==> src/rtl/moore_rr_arbiter_if.sv <==
// Request/grant bundle between four requesters and the
// round-robin arbiter.
interface moore_rr_arbiter_if;
  logic       en;
  logic [3:0] req;
  logic [3:0] gnt;
  logic       busy;
  logic [1:0] owner;
  logic       timeout;

  modport master (
    output en,
    output req,
    input  gnt,
    input  busy,
    input  owner,
    input  timeout
  );

  modport slave (
    input  en,
    input  req,
    output gnt,
    output busy,
    output owner,
    output timeout
  );
endinterface

==> src/rtl/moore_rr_arbiter.sv <==
// Four-way round-robin Moore arbiter with a bounded hold
// time; all outputs come straight from flops.
module moore_rr_arbiter #(
  parameter int MAX_HOLD = 8,
  parameter int CNT_W    = 8
) (
  input logic               clk,
  input logic               rst,
  moore_rr_arbiter_if.slave bus
);

  typedef enum logic [1:0] {
    IDLE   = 2'b00,
    GRANT  = 2'b01,
    REVOKE = 2'b10
  } state_t;

  localparam logic [CNT_W-1:0] HOLD_LAST =
    CNT_W'(MAX_HOLD - 1);

  state_t           state;
  logic [1:0]       owner;
  logic [CNT_W-1:0] cnt;
  logic [3:0]       gnt;
  logic             busy;
  logic             timeout;

  logic [1:0] win;
  logic [1:0] idx;
  logic       arb;

  // Walk owner+4 down to owner+1 so the nearest
  // requester after the owner is written last and wins.
  always_comb begin
    win = owner;
    idx = '0;
    for (int k = 4; k >= 1; k--) begin
      idx = owner + 2'(k);
      if (bus.req[idx]) win = idx;
    end
  end

  assign arb = bus.en && (bus.req != 4'b0000);

  always_ff @(posedge clk or posedge rst) begin
    if (rst) begin
      state   <= IDLE;
      owner   <= 2'd3;
      cnt     <= '0;
      gnt     <= 4'b0000;
      busy    <= 1'b0;
      timeout <= 1'b0;
    end else begin
      unique case (state)
        IDLE, REVOKE: begin
          timeout <= 1'b0;
          if (arb) begin
            state <= GRANT;
            owner <= win;
            cnt   <= '0;
            gnt   <= 4'b0001 << win;
            busy  <= 1'b1;
          end else begin
            state <= IDLE;
            gnt   <= 4'b0000;
            busy  <= 1'b0;
          end
        end
        GRANT: begin
          if (!bus.req[owner]) begin
            state <= IDLE;
            gnt   <= 4'b0000;
            busy  <= 1'b0;
          end else if (cnt == HOLD_LAST) begin
            state   <= REVOKE;
            gnt     <= 4'b0000;
            busy    <= 1'b0;
            timeout <= 1'b1;
          end else begin
            cnt <= cnt + CNT_W'(1);
          end
        end
        default: begin
          state   <= IDLE;
          gnt     <= 4'b0000;
          busy    <= 1'b0;
          timeout <= 1'b0;
        end
      endcase
    end
  end

  assign bus.gnt     = gnt;
  assign bus.busy    = busy;
  assign bus.owner   = owner;
  assign bus.timeout = timeout;

endmodule

==> src/flat_wrapper.sv <==
// flat-port wrapper written by rule: the top's interface ports become plain ports
module moore_rr_arbiter_flat 
#(
  parameter int MAX_HOLD = 8,
  parameter int CNT_W    = 8
)
  (clk, rst, bus_en, bus_req, bus_gnt, bus_busy, bus_owner, bus_timeout);
  moore_rr_arbiter_if bus_i ();
  input logic clk;
  input logic rst;
  input wire logic [$bits(bus_i.en)-1:0] bus_en;
  input wire logic [$bits(bus_i.req)-1:0] bus_req;
  output wire logic [$bits(bus_i.gnt)-1:0] bus_gnt;
  output wire logic [$bits(bus_i.busy)-1:0] bus_busy;
  output wire logic [$bits(bus_i.owner)-1:0] bus_owner;
  output wire logic [$bits(bus_i.timeout)-1:0] bus_timeout;
  assign bus_i.en = bus_en;
  assign bus_i.req = bus_req;
  assign bus_gnt = bus_i.gnt;
  assign bus_busy = bus_i.busy;
  assign bus_owner = bus_i.owner;
  assign bus_timeout = bus_i.timeout;
  moore_rr_arbiter #(.MAX_HOLD(MAX_HOLD), .CNT_W(CNT_W)) u_core (.clk(clk), .rst(rst), .bus(bus_i));
endmodule
==> config.mk <==
export PLATFORM = asap7
export DESIGN_NAME = moore_rr_arbiter_flat
export DESIGN_NICKNAME = d
export VERILOG_FILES = /design/src/rtl/moore_rr_arbiter_if.sv /design/src/rtl/moore_rr_arbiter.sv /design/src/flat_wrapper.sv
export SDC_FILE = /design/constraint.sdc
export NUM_CORES = 1
export LEC_CHECK = 0
export ABC_AREA = 0
export BUFFER_PORTS_ARGS = -buffer_cell BUFx2_ASAP7_75t_R
export CORE_ASPECT_RATIO = 0.7
export CORE_MARGIN = 0.75
export CORE_UTILIZATION = 30
export CORNER = TC
export CTS_BUF_LIST = BUFx8_ASAP7_75t_R
export DETAILED_ROUTE_END_ITERATION = 7
export SYNTH_ARGS = -nofsm -noshare
export SYNTH_HDL_FRONTEND = slang
export SYNTH_SLANG_ARGS = --single-unit
==> constraint.sdc <==
# times in ps, capacitances in fF
create_clock -name clk -period 300 [get_ports clk]
set_input_delay 15 -clock clk [delete_from_list [all_inputs] [get_ports clk]]
set_output_delay 15 -clock clk [all_outputs]
set_load 10 [all_outputs]
==> asap7_excerpts/config.mk <==
# Excerpt of asap7/config.mk
# The design's config.mk overrides what is set with ?=.
export DONT_USE_CELLS          = *x1p*_ASAP7* *xp*_ASAP7*
export DONT_USE_CELLS          += SDF* ICG*
export IO_PLACER_H             ?= M4
export IO_PLACER_V             ?= M5
export PLACE_DENSITY ?= 0.60
export MIN_ROUTING_LAYER       ?= M2
export MIN_CLK_ROUTING_LAYER   ?= M4
export MAX_ROUTING_LAYER       ?= M7
==> asap7_excerpts/tech.lef <==
# Excerpt of asap7/lef/asap7_tech_1x_201209.lef
LAYER M1
  TYPE ROUTING ;
  DIRECTION VERTICAL ;
  PITCH 0.036 ;
  WIDTH 0.018 ;
END M1
LAYER M2
  TYPE ROUTING ;
  DIRECTION HORIZONTAL ;
  WIDTH 0.018 ;
  PITCH 0.045 0.036 ;
END M2
LAYER M3
  TYPE ROUTING ;
  DIRECTION VERTICAL ;
  PITCH 0.036 ;
  WIDTH 0.018 ;
END M3
LAYER M4
  TYPE ROUTING ;
  DIRECTION HORIZONTAL ;
  PITCH 0.048 ;
  WIDTH 0.024 ;
END M4
LAYER M5
  TYPE ROUTING ;
  DIRECTION VERTICAL ;
  PITCH 0.048 ;
  WIDTH 0.024 ;
END M5
LAYER M6
  TYPE ROUTING ;
  DIRECTION HORIZONTAL ;
  PITCH 0.064 ;
  WIDTH 0.032 ;
END M6
LAYER M7
  TYPE ROUTING ;
  DIRECTION VERTICAL ;
  PITCH 0.064 ;
  WIDTH 0.032 ;
  TYPE ROUTING ;
  DIRECTION VERTICAL ;
END M7
# Excerpt of asap7/lef/asap7sc7p5t_28_R_1x_220121a.lef
SITE asap7sc7p5t
  CLASS CORE ;
  SIZE 0.054 BY 0.270 ;
END asap7sc7p5t
==> asap7_excerpts/setRC.tcl <==
# Excerpt of asap7/setRC.tcl
# Resistance in kohm and capacitance in fF, per um of wire. Final timing uses extracted values instead.
set_layer_rc -layer M2 -resistance 4.62311E-02 -capacitance 1.84542E-01
set_layer_rc -layer M3 -resistance 3.63251E-02 -capacitance 1.53955E-01
set_layer_rc -layer M4 -resistance 2.03083E-02 -capacitance 1.89434E-01
set_layer_rc -layer M5 -resistance 1.93005E-02 -capacitance 1.71593E-01
set_layer_rc -layer M6 -resistance 1.18619E-02 -capacitance 1.76146E-01
set_layer_rc -layer M7 -resistance 1.25311E-02 -capacitance 1.47030E-01
set_wire_rc -signal -resistance 3.23151E-02 -capacitance 1.73323E-01
set_wire_rc -clock -resistance 5.13971E-02 -capacitance 1.44549E-01
==> asap7_excerpts/cells.lib <==
/* Parts of the Liberty data used for synthesis and timing (excerpt, values as in the source). It
   holds, for a selection of cell families, the type with the most instances after synthesis of the
   first run. It also covers part of the worst setup path after synthesis of the first run. Delay
   tables are given for some arcs of that path. Units and nominal conditions, the same in each file,
   are given once. Other cells, attributes and tables are omitted. */
/* asap7/lib/NLDM/asap7sc7p5t_INVBUF_RVT_TT_nldm_220122.lib.gz */
library (asap7sc7p5t_INVBUF_RVT_TT_nldm_211120) {
  delay_model : table_lookup;
  capacitive_load_unit (1,ff);
  leakage_power_unit : "1pW";
  time_unit : "1ps";
  voltage_unit : "1V";
  input_threshold_pct_fall : 50;
  input_threshold_pct_rise : 50;
  nom_temperature : 25;
  nom_voltage : 0.7;
  output_threshold_pct_fall : 50;
  output_threshold_pct_rise : 50;
  slew_lower_threshold_pct_fall : 10;
  slew_lower_threshold_pct_rise : 10;
  slew_upper_threshold_pct_fall : 90;
  slew_upper_threshold_pct_rise : 90;
  operating_conditions (PVT_0P7V_25C) {
    process : 1;
    temperature : 25;
    voltage : 0.7;
  }
  cell (INVx1_ASAP7_75t_R) {
    area : 0.04374;
    leakage_power () {
      value : 51.1588;
    }
    pin (Y) {
      direction : output;
      function : "!A";
    }
    pin (A) {
      direction : input;
      capacitance : 0.619928;
    }
  }
}
/* asap7/lib/NLDM/asap7sc7p5t_OA_RVT_TT_nldm_211120.lib.gz */
library (asap7sc7p5t_OA_RVT_TT_nldm_211120) {
  lu_table_template (delay_template_7x7_x1) {
    variable_1 : input_net_transition;
    variable_2 : total_output_net_capacitance;
  }
  cell (OAI21x1_ASAP7_75t_R) {
    area : 0.11664;
    pin (Y) {
      direction : output;
      function : "(!A1 * !A2) + (!B)";
      timing () {
        related_pin : "A1";
        timing_sense : negative_unate;
        timing_type : combinational;
        cell_rise (delay_template_7x7_x1) {
          index_1 ("5, 10, 20, 40, 80, 160, 320");
          index_2 ("0.72, 1.44, 2.88, 5.76, 11.52, 23.04, 46.08");
          values ( \
            "10.3316, 13.1814, 18.8372, 30.0249, 52.3277, 96.8692, 185.869", \
            "11.8486, 14.727, 20.4185, 31.5702, 53.9106, 98.4307, 187.404", \
            "14.9952, 18.023, 23.7343, 34.8714, 57.1136, 101.681, 190.586", \
            "19.4931, 23.4895, 30.292, 41.7025, 63.7443, 108.134, 197.146", \
            "25.6414, 30.8957, 39.9554, 54.438, 77.4349, 121.961, 210.727", \
            "34.0132, 41.0289, 53.0984, 72.1754, 102.44, 149.52, 238.686", \
            "46.4748, 55.475, 71.1027, 96.6761, 136.315, 198.535, 293.891" \
          );
        }
      }
    }
    pin (A1) {
      direction : input;
      capacitance : 1.1124;
    }
    pin (A2) {
      direction : input;
      capacitance : 0.952497;
    }
    pin (B) {
      direction : input;
      capacitance : 1.25069;
    }
  }
}
/* asap7/lib/NLDM/asap7sc7p5t_SEQ_RVT_TT_nldm_220123.lib */
library (asap7sc7p5t_SEQ_RVT_TT_nldm_220123) {
  lu_table_template (delay_template_7x7) {
    variable_1 : input_net_transition;
    variable_2 : total_output_net_capacitance;
  }
  cell (DFFASRHQNx1_ASAP7_75t_R) {
    area : 0.37908;
    leakage_power () {
      value : 288.555;
    }
    pin (QN) {
      direction : output;
      function : "IQN";
      timing () {
        related_pin : "CLK";
        timing_sense : non_unate;
        timing_type : rising_edge;
        cell_fall (delay_template_7x7) {
          index_1 ("5, 10, 20, 40, 80, 160, 320");
          index_2 ("0.72, 1.44, 2.88, 5.76, 11.52, 23.04, 46.08");
          values ( \
            "52.3163, 58.133, 67.2161, 80.6453, 102.26, 141.037, 216.121", \
            "54.0278, 59.8579, 68.9454, 82.3745, 103.994, 142.767, 217.848", \
            "57.3852, 63.2169, 72.3062, 85.7377, 107.359, 146.133, 221.215", \
            "63.0432, 68.8819, 77.9739, 91.4094, 113.046, 151.79, 226.828", \
            "71.2421, 77.1001, 86.1947, 99.6339, 121.274, 160.028, 235.072", \
            "82.509, 88.3227, 97.4044, 110.844, 132.466, 171.227, 246.26", \
            "97.6352, 103.419, 112.47, 125.896, 147.549, 186.348, 261.403" \
          );
        }
      }
    }
    pin (CLK) {
      direction : input;
      capacitance : 0.462899;
    }
    pin (D) {
      direction : input;
      capacitance : 0.561679;
    }
    pin (RESETN) {
      direction : input;
      capacitance : 0.73979;
    }
    pin (SETN) {
      direction : input;
      capacitance : 1.07945;
    }
    ff (IQN,IQNN) {
      clear : "!SETN";
      clocked_on : "CLK";
      next_state : "!D";
      preset : "!RESETN";
    }
  }
}
/* asap7/lib/NLDM/asap7sc7p5t_SIMPLE_RVT_TT_nldm_211120.lib.gz */
library (asap7sc7p5t_SIMPLE_RVT_TT_nldm_211120) {
  lu_table_template (delay_template_7x7_x1) {
    variable_1 : input_net_transition;
    variable_2 : total_output_net_capacitance;
  }
  cell (NAND2x1_ASAP7_75t_R) {
    area : 0.08748;
    leakage_power () {
      value : 91.2355;
    }
    pin (Y) {
      direction : output;
      function : "(!A) + (!B)";
      timing () {
        related_pin : "B";
        timing_sense : negative_unate;
        timing_type : combinational;
        cell_fall (delay_template_7x7_x1) {
          index_1 ("5, 10, 20, 40, 80, 160, 320");
          index_2 ("0.72, 1.44, 2.88, 5.76, 11.52, 23.04, 46.08");
          values ( \
            "6.5223, 8.65977, 12.8212, 21.0656, 37.5115, 70.413, 136.198", \
            "8.14373, 10.2745, 14.4145, 22.6994, 39.1016, 72.107, 137.834", \
            "10.2158, 13.1088, 17.7457, 25.9856, 42.3784, 75.3163, 141.036", \
            "12.9037, 16.8992, 23.1671, 32.7547, 49.335, 82.1571, 147.899", \
            "15.9811, 21.3879, 30.0204, 43.0511, 62.8081, 95.4389, 161.352", \
            "19.2702, 26.6206, 38.4652, 56.308, 82.4591, 122.475, 188.335", \
            "21.6028, 31.7518, 47.6553, 72.2157, 108.6, 161.703, 241.635" \
          );
        }
      }
    }
    pin (A) {
      direction : input;
      capacitance : 0.990183;
    }
    pin (B) {
      direction : input;
      capacitance : 0.990331;
    }
  }
  cell (OR3x1_ASAP7_75t_R) {
    area : 0.08748;
    leakage_power () {
      value : 98.7865;
    }
    pin (Y) {
      direction : output;
      function : "(A) + (B) + (C)";
    }
    pin (A) {
      direction : input;
      capacitance : 0.591509;
    }
    pin (B) {
      direction : input;
      capacitance : 0.553062;
    }
    pin (C) {
      direction : input;
      capacitance : 0.553348;
    }
  }
}
Yosys cells after proc, flatten, opt, wreduce, memory -nomap -nowiden --
Cells that the tools add are included.
Operators by class: add/subtract/negate cells 4, equality and inequality tests 8, reduce and logical (&&, ||, !) cells 8, shifts and indexed selects 1, mux-type cells 30, order comparisons 4
Operators by type and width (count):
- $mux W8 | 3
- $pmux W8 S2 | 1
- $lt A2 B3 Y1 const B | 4
- $mux W4 | 3
- $mux W1 | 11
- $mux W2 | 5
- $add A8 B1 Y8 const B | 1
- $bmux W1 S2 | 4
- $eq A8 B3 Y1 const B | 1
- $pmux W4 S2 | 1
- $ne A2 B1 Y1 const B | 3
- $add A2 B2 Y2 const B | 2
- $pmux W2 S2 | 1
- $reduce_and A2 Y1 | 2
- $reduce_and A4 Y1 | 1
- $reduce_bool A4 Y1 | 1
- $shl A1 B2 Y4 const A | 1
- $ne A3 B3 Y1 const B | 1
- $add A2 B1 Y2 const B | 1
- $eq A2 B1 Y1 const B | 1
- $eq A2 B2 Y1 const B | 1
- $logic_not A2 Y1 | 1
- $ne A2 B2 Y1 const B | 1
- $pmux W1 S2 | 1
- 3 further kinds | 3
Storage, ports and cells: register bits after elaboration 18, output and inout port bits 8, bits of input ports 7, word-level logic and storage cells 61

Logic depth before layout (Yosys ltp) --
Gate-level depths: netlist of the first run.
word-level depth 9, mapped depth 8, depth with buffers taken out 5

Worst setup path after synthesis of the first run --
OpenSTA, ideal clock, no wires.
path kind register to register, from register u_core.state[0], to register u_core.cnt[4], required time 279.2 ps, stages on the path, launching flop included 8, setup time 20.8 ps, arrival 280.3 ps, setup slack -1.1 ps, buffers on the path 2, clock period less this slack 301.1 ps, cells stage by stage DFFASRHQNx1 -> INVx1 -> NAND2x1 -> OR4x1 -> BUFx6f -> BUFx12f -> OAI21x1 -> AND3x2
Between the ends: cells in the longest elaborated chain, start to end 4, elaborated cells between the ends (all ways) 10, those cells by class 5 x eq/ne; 1 x mux; 4 x reduce/logical
RTL lines:
- start, declared | line moore_rr_arbiter.sv:21 | state_t state;
- start signal, assigned | line moore_rr_arbiter.sv:47 | state <= IDLE;
- start signal, assigned | line moore_rr_arbiter.sv:58 | state <= GRANT;
- start signal, assigned | line moore_rr_arbiter.sv:64 | state <= IDLE;
- $eq A2 B2 Y1 or $logic_not A2 Y1 (tied branches) | line moore_rr_arbiter.sv:54 | unique case (state)
- $reduce_or A2 Y1 | line moore_rr_arbiter.sv:54
- $ne A2 B1 Y1 (no line) or $reduce_bool A2 Y1 (tied branches)
- $reduce_and A4 Y1 (no line)
- end signal, assigned | line moore_rr_arbiter.sv:80 | cnt <= cnt + CNT_W'(1);
- end, declared | line moore_rr_arbiter.sv:23 | logic [CNT_W-1:0] cnt;
Several ways; a longest one is shown, not always the timed one. A chain may end at the register's enable or synchronous reset.

Final worst setup path of the first run --
from register u_core.owner[1] (netlist: u_core.bus.owner[1]), to register u_core.gnt[1] (netlist: u_core.bus.gnt[1])
Between the ends: cells in the longest elaborated chain, start to end 9, elaborated cells between the ends (all ways) 19, those cells by class 3 x add/sub; 1 x eq/ne; 1 x shift; 14 x mux
RTL lines:
- start, declared | line moore_rr_arbiter.sv:22 | logic [1:0] owner;
- start signal, assigned | line moore_rr_arbiter.sv:59 | owner <= win;
- $add A2 B2 Y2 | line moore_rr_arbiter.sv:38 | idx = owner + 2'(k);
- $bmux W1 S2 | line moore_rr_arbiter.sv:39 | if (bus.req[idx]) win = idx;
- $mux W1 (implied by the code) | line moore_rr_arbiter.sv:39
- $mux W2 (3 in a row) | line moore_rr_arbiter.sv:39
- $shl A1 B2 Y4 | line moore_rr_arbiter.sv:61 | gnt <= 4'b0001 << win;
- $mux W4 | line moore_rr_arbiter.sv:57 | if (arb) begin
- $pmux W4 S2 | line moore_rr_arbiter.sv:54
- end signal, assigned | line moore_rr_arbiter.sv:61
- end, declared | line moore_rr_arbiter.sv:24 | logic [3:0] gnt;
Several ways; a longest one is shown, not always the timed one. The select of a mux whose other input is x is not followed.

Use of the excerpt's cells after synthesis of the first run --
Cells by type:
- DFFASRHQNx1 | count 17, area of all instances 6.444 um^2
- INVx1 | count 15, area of all instances 0.656 um^2
- NAND2x1 | count 10, area of all instances 0.875 um^2
- OR3x1 | count 8, area of all instances 0.700 um^2
- OAI21x1 | count 7, area of all instances 0.816 um^2
- types not in the excerpt (24) | count 44, area of all instances 5.263 um^2
- all cells | count 101, area of all instances 14.755 um^2

Worst setup path after synthesis of the first run, arc by arc --
OpenSTA, ideal clock, no wires.
Launch: path kind register to register, clock arrival at the launching flip-flop 0.0 ps
Arcs:
- DFFASRHQNx1 | pins CLK->QN, edge in and out rise->fall, slew at the input 0.0 ps, output load 2.50 fF, cell delay 63.1 ps
- INVx1 | pins A->Y, edge in and out fall->rise, slew at the input 35.4 ps, output load 11.45 fF, cell delay 60.6 ps
- NAND2x1 | pins B->Y, edge in and out rise->fall, slew at the input 102.9 ps, output load 2.45 fF, cell delay 29.6 ps
- OR4x1 | pins B->Y, edge in and out fall->fall, slew at the input 37.1 ps, output load 1.20 fF, cell delay 44.2 ps
- BUFx6f | pins A->Y, edge in and out fall->fall, slew at the input 17.7 ps, output load 6.71 fF, cell delay 23.3 ps
- BUFx12f | pins A->Y, edge in and out fall->fall, slew at the input 12.4 ps, output load 8.66 fF, cell delay 20.2 ps
- OAI21x1 | pins A1->Y, edge in and out fall->rise, slew at the input 10.4 ps, output load 0.58 fF, cell delay 11.4 ps
- AND3x2 | pins C->Y, edge in and out rise->rise, slew at the input 16.0 ps, output load 0.56 fF, cell delay 27.9 ps
At the end point: arrival 280.3 ps, required time 279.2 ps, setup slack -1.1 ps

==> flow_metrics.py, run 1 <==
metrics = {
    "sta": {
        "slew_headroom_pct": 77.4,
        "setup_viol": 0,
        "fmax_mhz": 3530,
        "fin_skew_ps": 1.38,
        "rsz0062_at_grt": "no",
        "finalCriticalPeriod_ps": 283,
        "tightest_slew_ps": 72.3,
        "hold_viol": 0,
        "period_share_pct": 94.4,
        "slew_viol_final": 0,
        "whs_ps": 13.0,
        "worst_slack_ps": 16.7,
    },
    "yosys": {
        "syn_inst": 101,
        "syn_area_per_cell_um2": 0.146,
        "synth_cell_types": 29,
        "synth_area_um2": 14.8,
        "yosysSeqAreaShare_pct": 43.7,
        "ys_ff_latch": 17,
        "yosysWarnings": 1,
    },
    "route": {
        "wl_m3_um": 120,
        "drc_errors": 0,
        "drt.antenna.violating_nets": 0,
        "drt-wirelength-per-cell_um": 1.41,
        "wl_um": 257,
        "dr.pass1.iters": 3,
        "wl_m2_um": 106,
        "via_per_inst": 5.86,
        "num_vias": 1066,
        "first_iter_violations": 7,
        "route.m4.wl_um": 22,
    },
    "global_routing": {
        "grt_usage_pct": 4.70,
        "grt_overflow": 0,
        "grt_pass1_wl_um": 434,
        "grt_pass1_vias": 1013,
        "grt_start_max_net_pins": 18,
    },
    "clocking": {
        "root_buffer": "BUFx8",
        "cts_buffers": 3,
        "clock_latency_ps": 44,
        "worst_setup_hold_path_clk_slew_ps": 14,
        "postCtsSetupRepairBufs": 0,
        "clk_path_buf_depth": 2,
        "clock_sinks": 17,
        "htree_levels": 1,
        "cts_tree": "built",
    },
    "pwr": {
        "powerDensity_nw_per_um2": 18000,
        "power.static_leakage_nw": 12.6,
        "ir_drop_mv": 3.94,
    },
    "layout": {
        "final_area_um2": 18.3,
        "synthToLayoutAreaGrowth_pct": 24.1,
        "drive_gt1_share_pct": 33.6,
        "post-route-util_pct": 38.6,
        "fin_nets": 148,
        "num_antenna_cells": 0,
        "final-instance-count-excl-fill": 182,
        "final_cell_mix": "17 x DFFASRHQNx1, 17 x TIEHIx1, 15 x INVx1, 15 x BUFx2, 10 x NAND2x1",
    },
    "floorplanning": {
        "core_um2": 47.5,
        "die-area_um2": 72.8,
        "initial_core_util_pct": 31.1,
        "num_rows": 21,
        "ios": 15,
        "die_y_um": 7.37,
        "die_w_um": 9.88,
    },
    "worst_setup_path": {
        "worstSetupPathType": "register to register",
        "worstPathMaxFanout": 12,
        "setup.worst_path.end_class": "register",
        "crit_path_cell_trace": "OA211x2 -> OR4x2 -> BUFx3 -> OAI22x1",
        "crit_required_ps": 325,
        "cp-start-kind": "register",
        "critPathTopFamily": "flip-flops",
        "timing.critical_path.buf_inv": 1,
        "r2r_cells": 4,
        "cpPeakStageDelay_ps": 84,
        "cp.depth": 4,
        "cpMaxStageDelayCell": "DFFASRHQNx1",
        "arrival_ps": 309,
    },
    "placement": {
        "place_worst_setup_slack_ps": -2.12,
        "placement.io_buffers": 14,
        "place_congestion": 0.542,
        "placed_area_um2": 17.7,
        "dpl.hpwl_um": 201,
        "dp_cells": 177,
    },
    "min_path": {
        "holdCritPathClass": "primary input to async pin",
    },
    "job": {
        "drv.max_cap_violation_count": 0,
    },
    "outcome": {
        "status": "finished clean",
    },
}
logic make-up (layout without fill, tap and decap cells):
logic type / Yosys count / after routing / synth area share (%)
simple gates: 37 / 37 / 23.8
compound gates: 26 / 26 / 21.6
buf+inv: 20 / 43 / 10.6
flops: 17 / 17 / 43.7
other cells: 1 / 17 / 0.296
worst paths after layout:
path	start	endpoint	slack (ps)
worst min-delay path	rst	u_core.cnt[5]$_DFFE_PP0P_	13
max in group asynchronous	rst	u_core.bus.owner[1]$_DFFE_PP1P_	250
worst max-delay path	u_core.bus.owner[1]$_DFFE_PP1P_	u_core.bus.gnt[1]$_DFFE_PP0P_	17
min in group clk	bus_req[2]	u_core.bus.gnt[1]$_DFFE_PP0P_	16
worst min register to register	u_core.bus.gnt[1]$_DFFE_PP0P_	u_core.bus.gnt[1]$_DFFE_PP0P_	57
worst max register to register	u_core.bus.owner[1]$_DFFE_PP1P_	u_core.bus.gnt[1]$_DFFE_PP0P_	17
power breakdown:
part           internal, mW  switching, mW  leakage (nW)
Combinational        0.0646          0.118          9.25
Sequential           0.0710         0.0193          2.58
Clock                0.0346         0.0217         0.742
Total                 0.170          0.159          12.6
final cells by class:
cell class	instances	area, µm²
tie cells	17	0.744
multi-input cells	63	6.72
fillers	235	29.1
flip-flops and latches	17	6.44
well taps	42	1.22
clock inverters	1	0.0437
clock buffers	3	0.525
repair buffers	23	1.79
inverters	16	0.816
through the flow:
step / power (mW) / TNS, ps
detailed placement: 0.273 / -7.14
finish: 0.329 / 0
global route: 0.342 / 0
global placement: 0.272 / 0
floorplan: 0.265 / 0
CTS: 0.330 / 0
registers in the layout, indices dropped and copies added (netlist names):
register            count
u_core.bus.timeout      1
u_core.state            2
u_core.cnt              8
u_core.bus.owner        2
u_core.bus.gnt          4
worst reg2reg max path, stage by stage, from the launching register on:
cell and delay [ps]:
DFFASRHQNx1 84, OA211x2 60, OR4x2 69, BUFx3 37, OAI22x1 15
metal layers:
layer	GRT usage [%]	up-vias	part of all wire, %
M4	2.29	14	8.6
M7	0	-	0
M3	8.91	58	47
M6	0	0	0
M2	10.5	581	41
M5	1.25	0	2.7
M1	-	413	-
synthesized netlist by cell type:
cell / instances / share of area [%]
AO32x1: 1 / 0.79
OA222x2: 1 / 1.2
OA211x2: 6 / 4.7
AND2x2: 1 / 0.59
OR4x2: 1 / 0.79
OR2x2: 3 / 1.8
OAI22x1: 3 / 3.0
BUFx3: 1 / 0.59
OR3x1: 8 / 4.7
AND4x1: 1 / 0.69
DFFASRHQNx1: 17 / 44
OAI21x1: 7 / 5.5
OA21x2: 3 / 2.1
OR4x1: 3 / 2.1
AND5x1: 1 / 0.79
INVx1: 15 / 4.4
TIEHIx1: 1 / 0.30
BUFx6f: 1 / 0.99
BUFx12f: 2 / 3.6
AND3x1: 5 / 3.0
AO21x1: 3 / 1.8
OA22x2: 1 / 0.99
NOR2x1: 1 / 0.59
INVx8: 1 / 0.99
NAND3x1: 1 / 1.1
AO31x2: 1 / 1.6
NOR3x1: 1 / 1.1
NAND2x1: 10 / 5.9
AND3x2: 1 / 0.69
timing repair:
action / CTS / global route
gates resized for setup: 0 / 1
hold endpoints to repair: 15 / 0
setup endpoints to repair: 0 / 5
hold buffers: 1 / 0
No activity file was read; power rests on OpenSTA's default activity.
==> run 2: changes to the inputs <==
Settings changed: CTS_BUF_LIST BUFx8_ASAP7_75t_R to BUFx16f_ASAP7_75t_R.
==> flow_metrics.py, run 2 (synthesis results as in run 1) <==
metrics = {
    "worst_setup_path": {
        "timing.critical_path.buf_inv": 1,
        "critPathTopFamily": "flip-flops",
        "setup.worst_path.end_class": "register",
        "r2r_end": "u_core.bus.gnt[1]$_DFFE_PP0P_",
        "r2r_cells": 4,
        "startpoint": "u_core.bus.owner[1]$_DFFE_PP1P_",
        "worstPathMaxFanout": 12,
        "crit_required_ps": 315,
        "cpMaxStageDelayCell": "DFFASRHQNx1",
        "cpPeakStageDelay_ps": 82,
        "cp-start-kind": "register",
        "crit_path_cell_trace": "OA211x2 -> OR4x2 -> BUFx3 -> OAI22x1",
        "cp-endpoint": "u_core.bus.gnt[1]$_DFFE_PP0P_",
        "timing.rr.start": "u_core.bus.owner[1]$_DFFE_PP1P_",
        "worstSetupPathType": "register to register",
        "arrival_ps": 299,
        "cp.depth": 4,
        "r2r_setup_slack_ps": 16,
    },
    "clocking": {
        "postCtsSetupRepairBufs": 0,
        "htree_levels": 1,
        "clk_path_buf_depth": 2,
        "cts_hold_buffers": 0,
        "clock_latency_ps": 36,
        "worst_setup_hold_path_clk_slew_ps": 10,
        "root_buffer": "BUFx16f",
        "cts_tree": "built",
        "cts_buffers": 3,
        "post_cts.resized_instances": 0,
        "clock_sinks": 17,
    },
    "route": {
        "drt.antenna.violating_nets": 0,
        "drc_errors": 0,
        "num_vias": 1073,
        "wl_um": 258,
        "drt-wirelength-per-cell_um": 1.43,
        "dr.pass1.iters": 2,
        "first_iter_violations": 1,
        "via_per_inst": 5.93,
    },
    "global_routing": {
        "grt_start_max_net_pins": 18,
        "grt_pass1_vias": 999,
        "grt_pass1_wl_um": 428,
        "grt_usage_pct": 4.65,
        "grt_overflow": 0,
    },
    "sta": {
        "finalCriticalPeriod_ps": 284,
        "slew_viol_final": 0,
        "hold_viol": 0,
        "fmax_mhz": 3520,
        "fin_skew_ps": 1.99,
        "tightest_slew_ps": 73.8,
        "slew_headroom_pct": 76.9,
        "setup_viol": 0,
        "rsz0062_at_grt": "no",
        "period_share_pct": 94.6,
        "fin_setup_tns_ps": 0,
    },
    "pwr": {
        "power.static_leakage_nw": 13.3,
        "power.total_uw": 369,
        "powerDensity_nw_per_um2": 19800,
        "ir_drop_mv": 4.91,
    },
    "placement": {
        "placed_area_um2": 17.7,
        "place_congestion": 0.542,
        "dpl.hpwl_um": 201,
        "dp_cells": 177,
        "placement.io_buffers": 14,
    },
    "layout": {
        "final-instance-count-excl-fill": 181,
        "final_area_um2": 18.7,
        "post-route-util_pct": 39.4,
        "largest_register_ffs": 8,
        "reg_top3": "u_core.cnt: 8 flops, u_core.bus.gnt: 4 flops",
        "fin_nets": 147,
        "synthToLayoutAreaGrowth_pct": 26.6,
        "final_cell_mix": "17 x DFFASRHQNx1, 17 x TIEHIx1, 15 x INVx1",
        "fillers": 233,
        "largest_register": "u_core.cnt",
        "drive_gt1_share_pct": 33.1,
        "num_antenna_cells": 0,
    },
    "job": {
        "drv.max_cap_violation_count": 0,
    },
    "floorplanning": {
        "die_y_um": 7.37,
        "die-area_um2": 72.8,
        "core_um2": 47.5,
        "ios": 15,
        "die_w_um": 9.88,
        "initial_core_util_pct": 31.1,
        "num_rows": 21,
    },
    "outcome": {
        "status": "finished clean",
    },
    "min_path": {
        "holdCritPathClass": "primary input to async pin",
    },
}
==> run 2: final cells by class <==
cell class	instances	area, µm²	area share, %
clock buffers	3	0.962	5.15
clock inverters	1	0.0437	0.234
inverters	16	0.816	4.37
multi-input cells	63	6.72	36.0
flip-flops and latches	17	6.44	34.5
well taps	42	1.22	6.56
tie cells	17	0.744	3.98
repair buffers	22	1.72	9.21
==> run 2: per-layer routing <==
metal	vias to the layer above	wire, µm	global-route usage [%]
M1	411	-	-
M2	598	108	10.5
M3	53	122	8.77
M4	11	21	2.46
M5	0	7	1.07
M6	0	0	0
M7	-	0	0
==> run 2: how the worst min path moves through the flow <==
stage / end / slack (ps) / depth (start not counted)
final: u_core.cnt[5]$_DFFE_PP0P_ / 5 / 3
after global routing: u_core.cnt[6]$_DFFE_PP0P_ / 7 / 3
after CTS: u_core.cnt[5]$_DFFE_PP0P_ / 7 / 3
after detailed placement: u_core.cnt[5]$_DFFE_PP0P_ / 44 / 3
after global placement: u_core.cnt[5]$_DFFE_PP0P_ / 43 / 3
after floorplan: u_core.bus.gnt[0]$_DFFE_PP0P_ / 29 / 1
==> run 2: power by group <==
part	internal, mW	switching [mW]
clock network	0.0697	0.0267
registers	0.0713	0.0190
logic	0.0645	0.118
total	0.205	0.164
==> run 2: worst reg2reg max path: cells and delay by family, from the launching register on <==
family | cells | stage delay [ps]
buffers and inverters | 1 | 37
AND/OR/NAND/NOR | 1 | 69
AO/OA/AOI/OAI | 2 | 74
flip-flops | 1 | 82
==> run 2: stage by stage <==
step / worst slack (ps) / hold WS [ps]
after global placement: 0.409 / 43.5
final: 16.1 / 5.33
after global routing: 10.6 / 6.82
after detailed placement: -2.12 / 44.0
after CTS: 2.24 / 7.31
after floorplan: 15.3 / 29.3
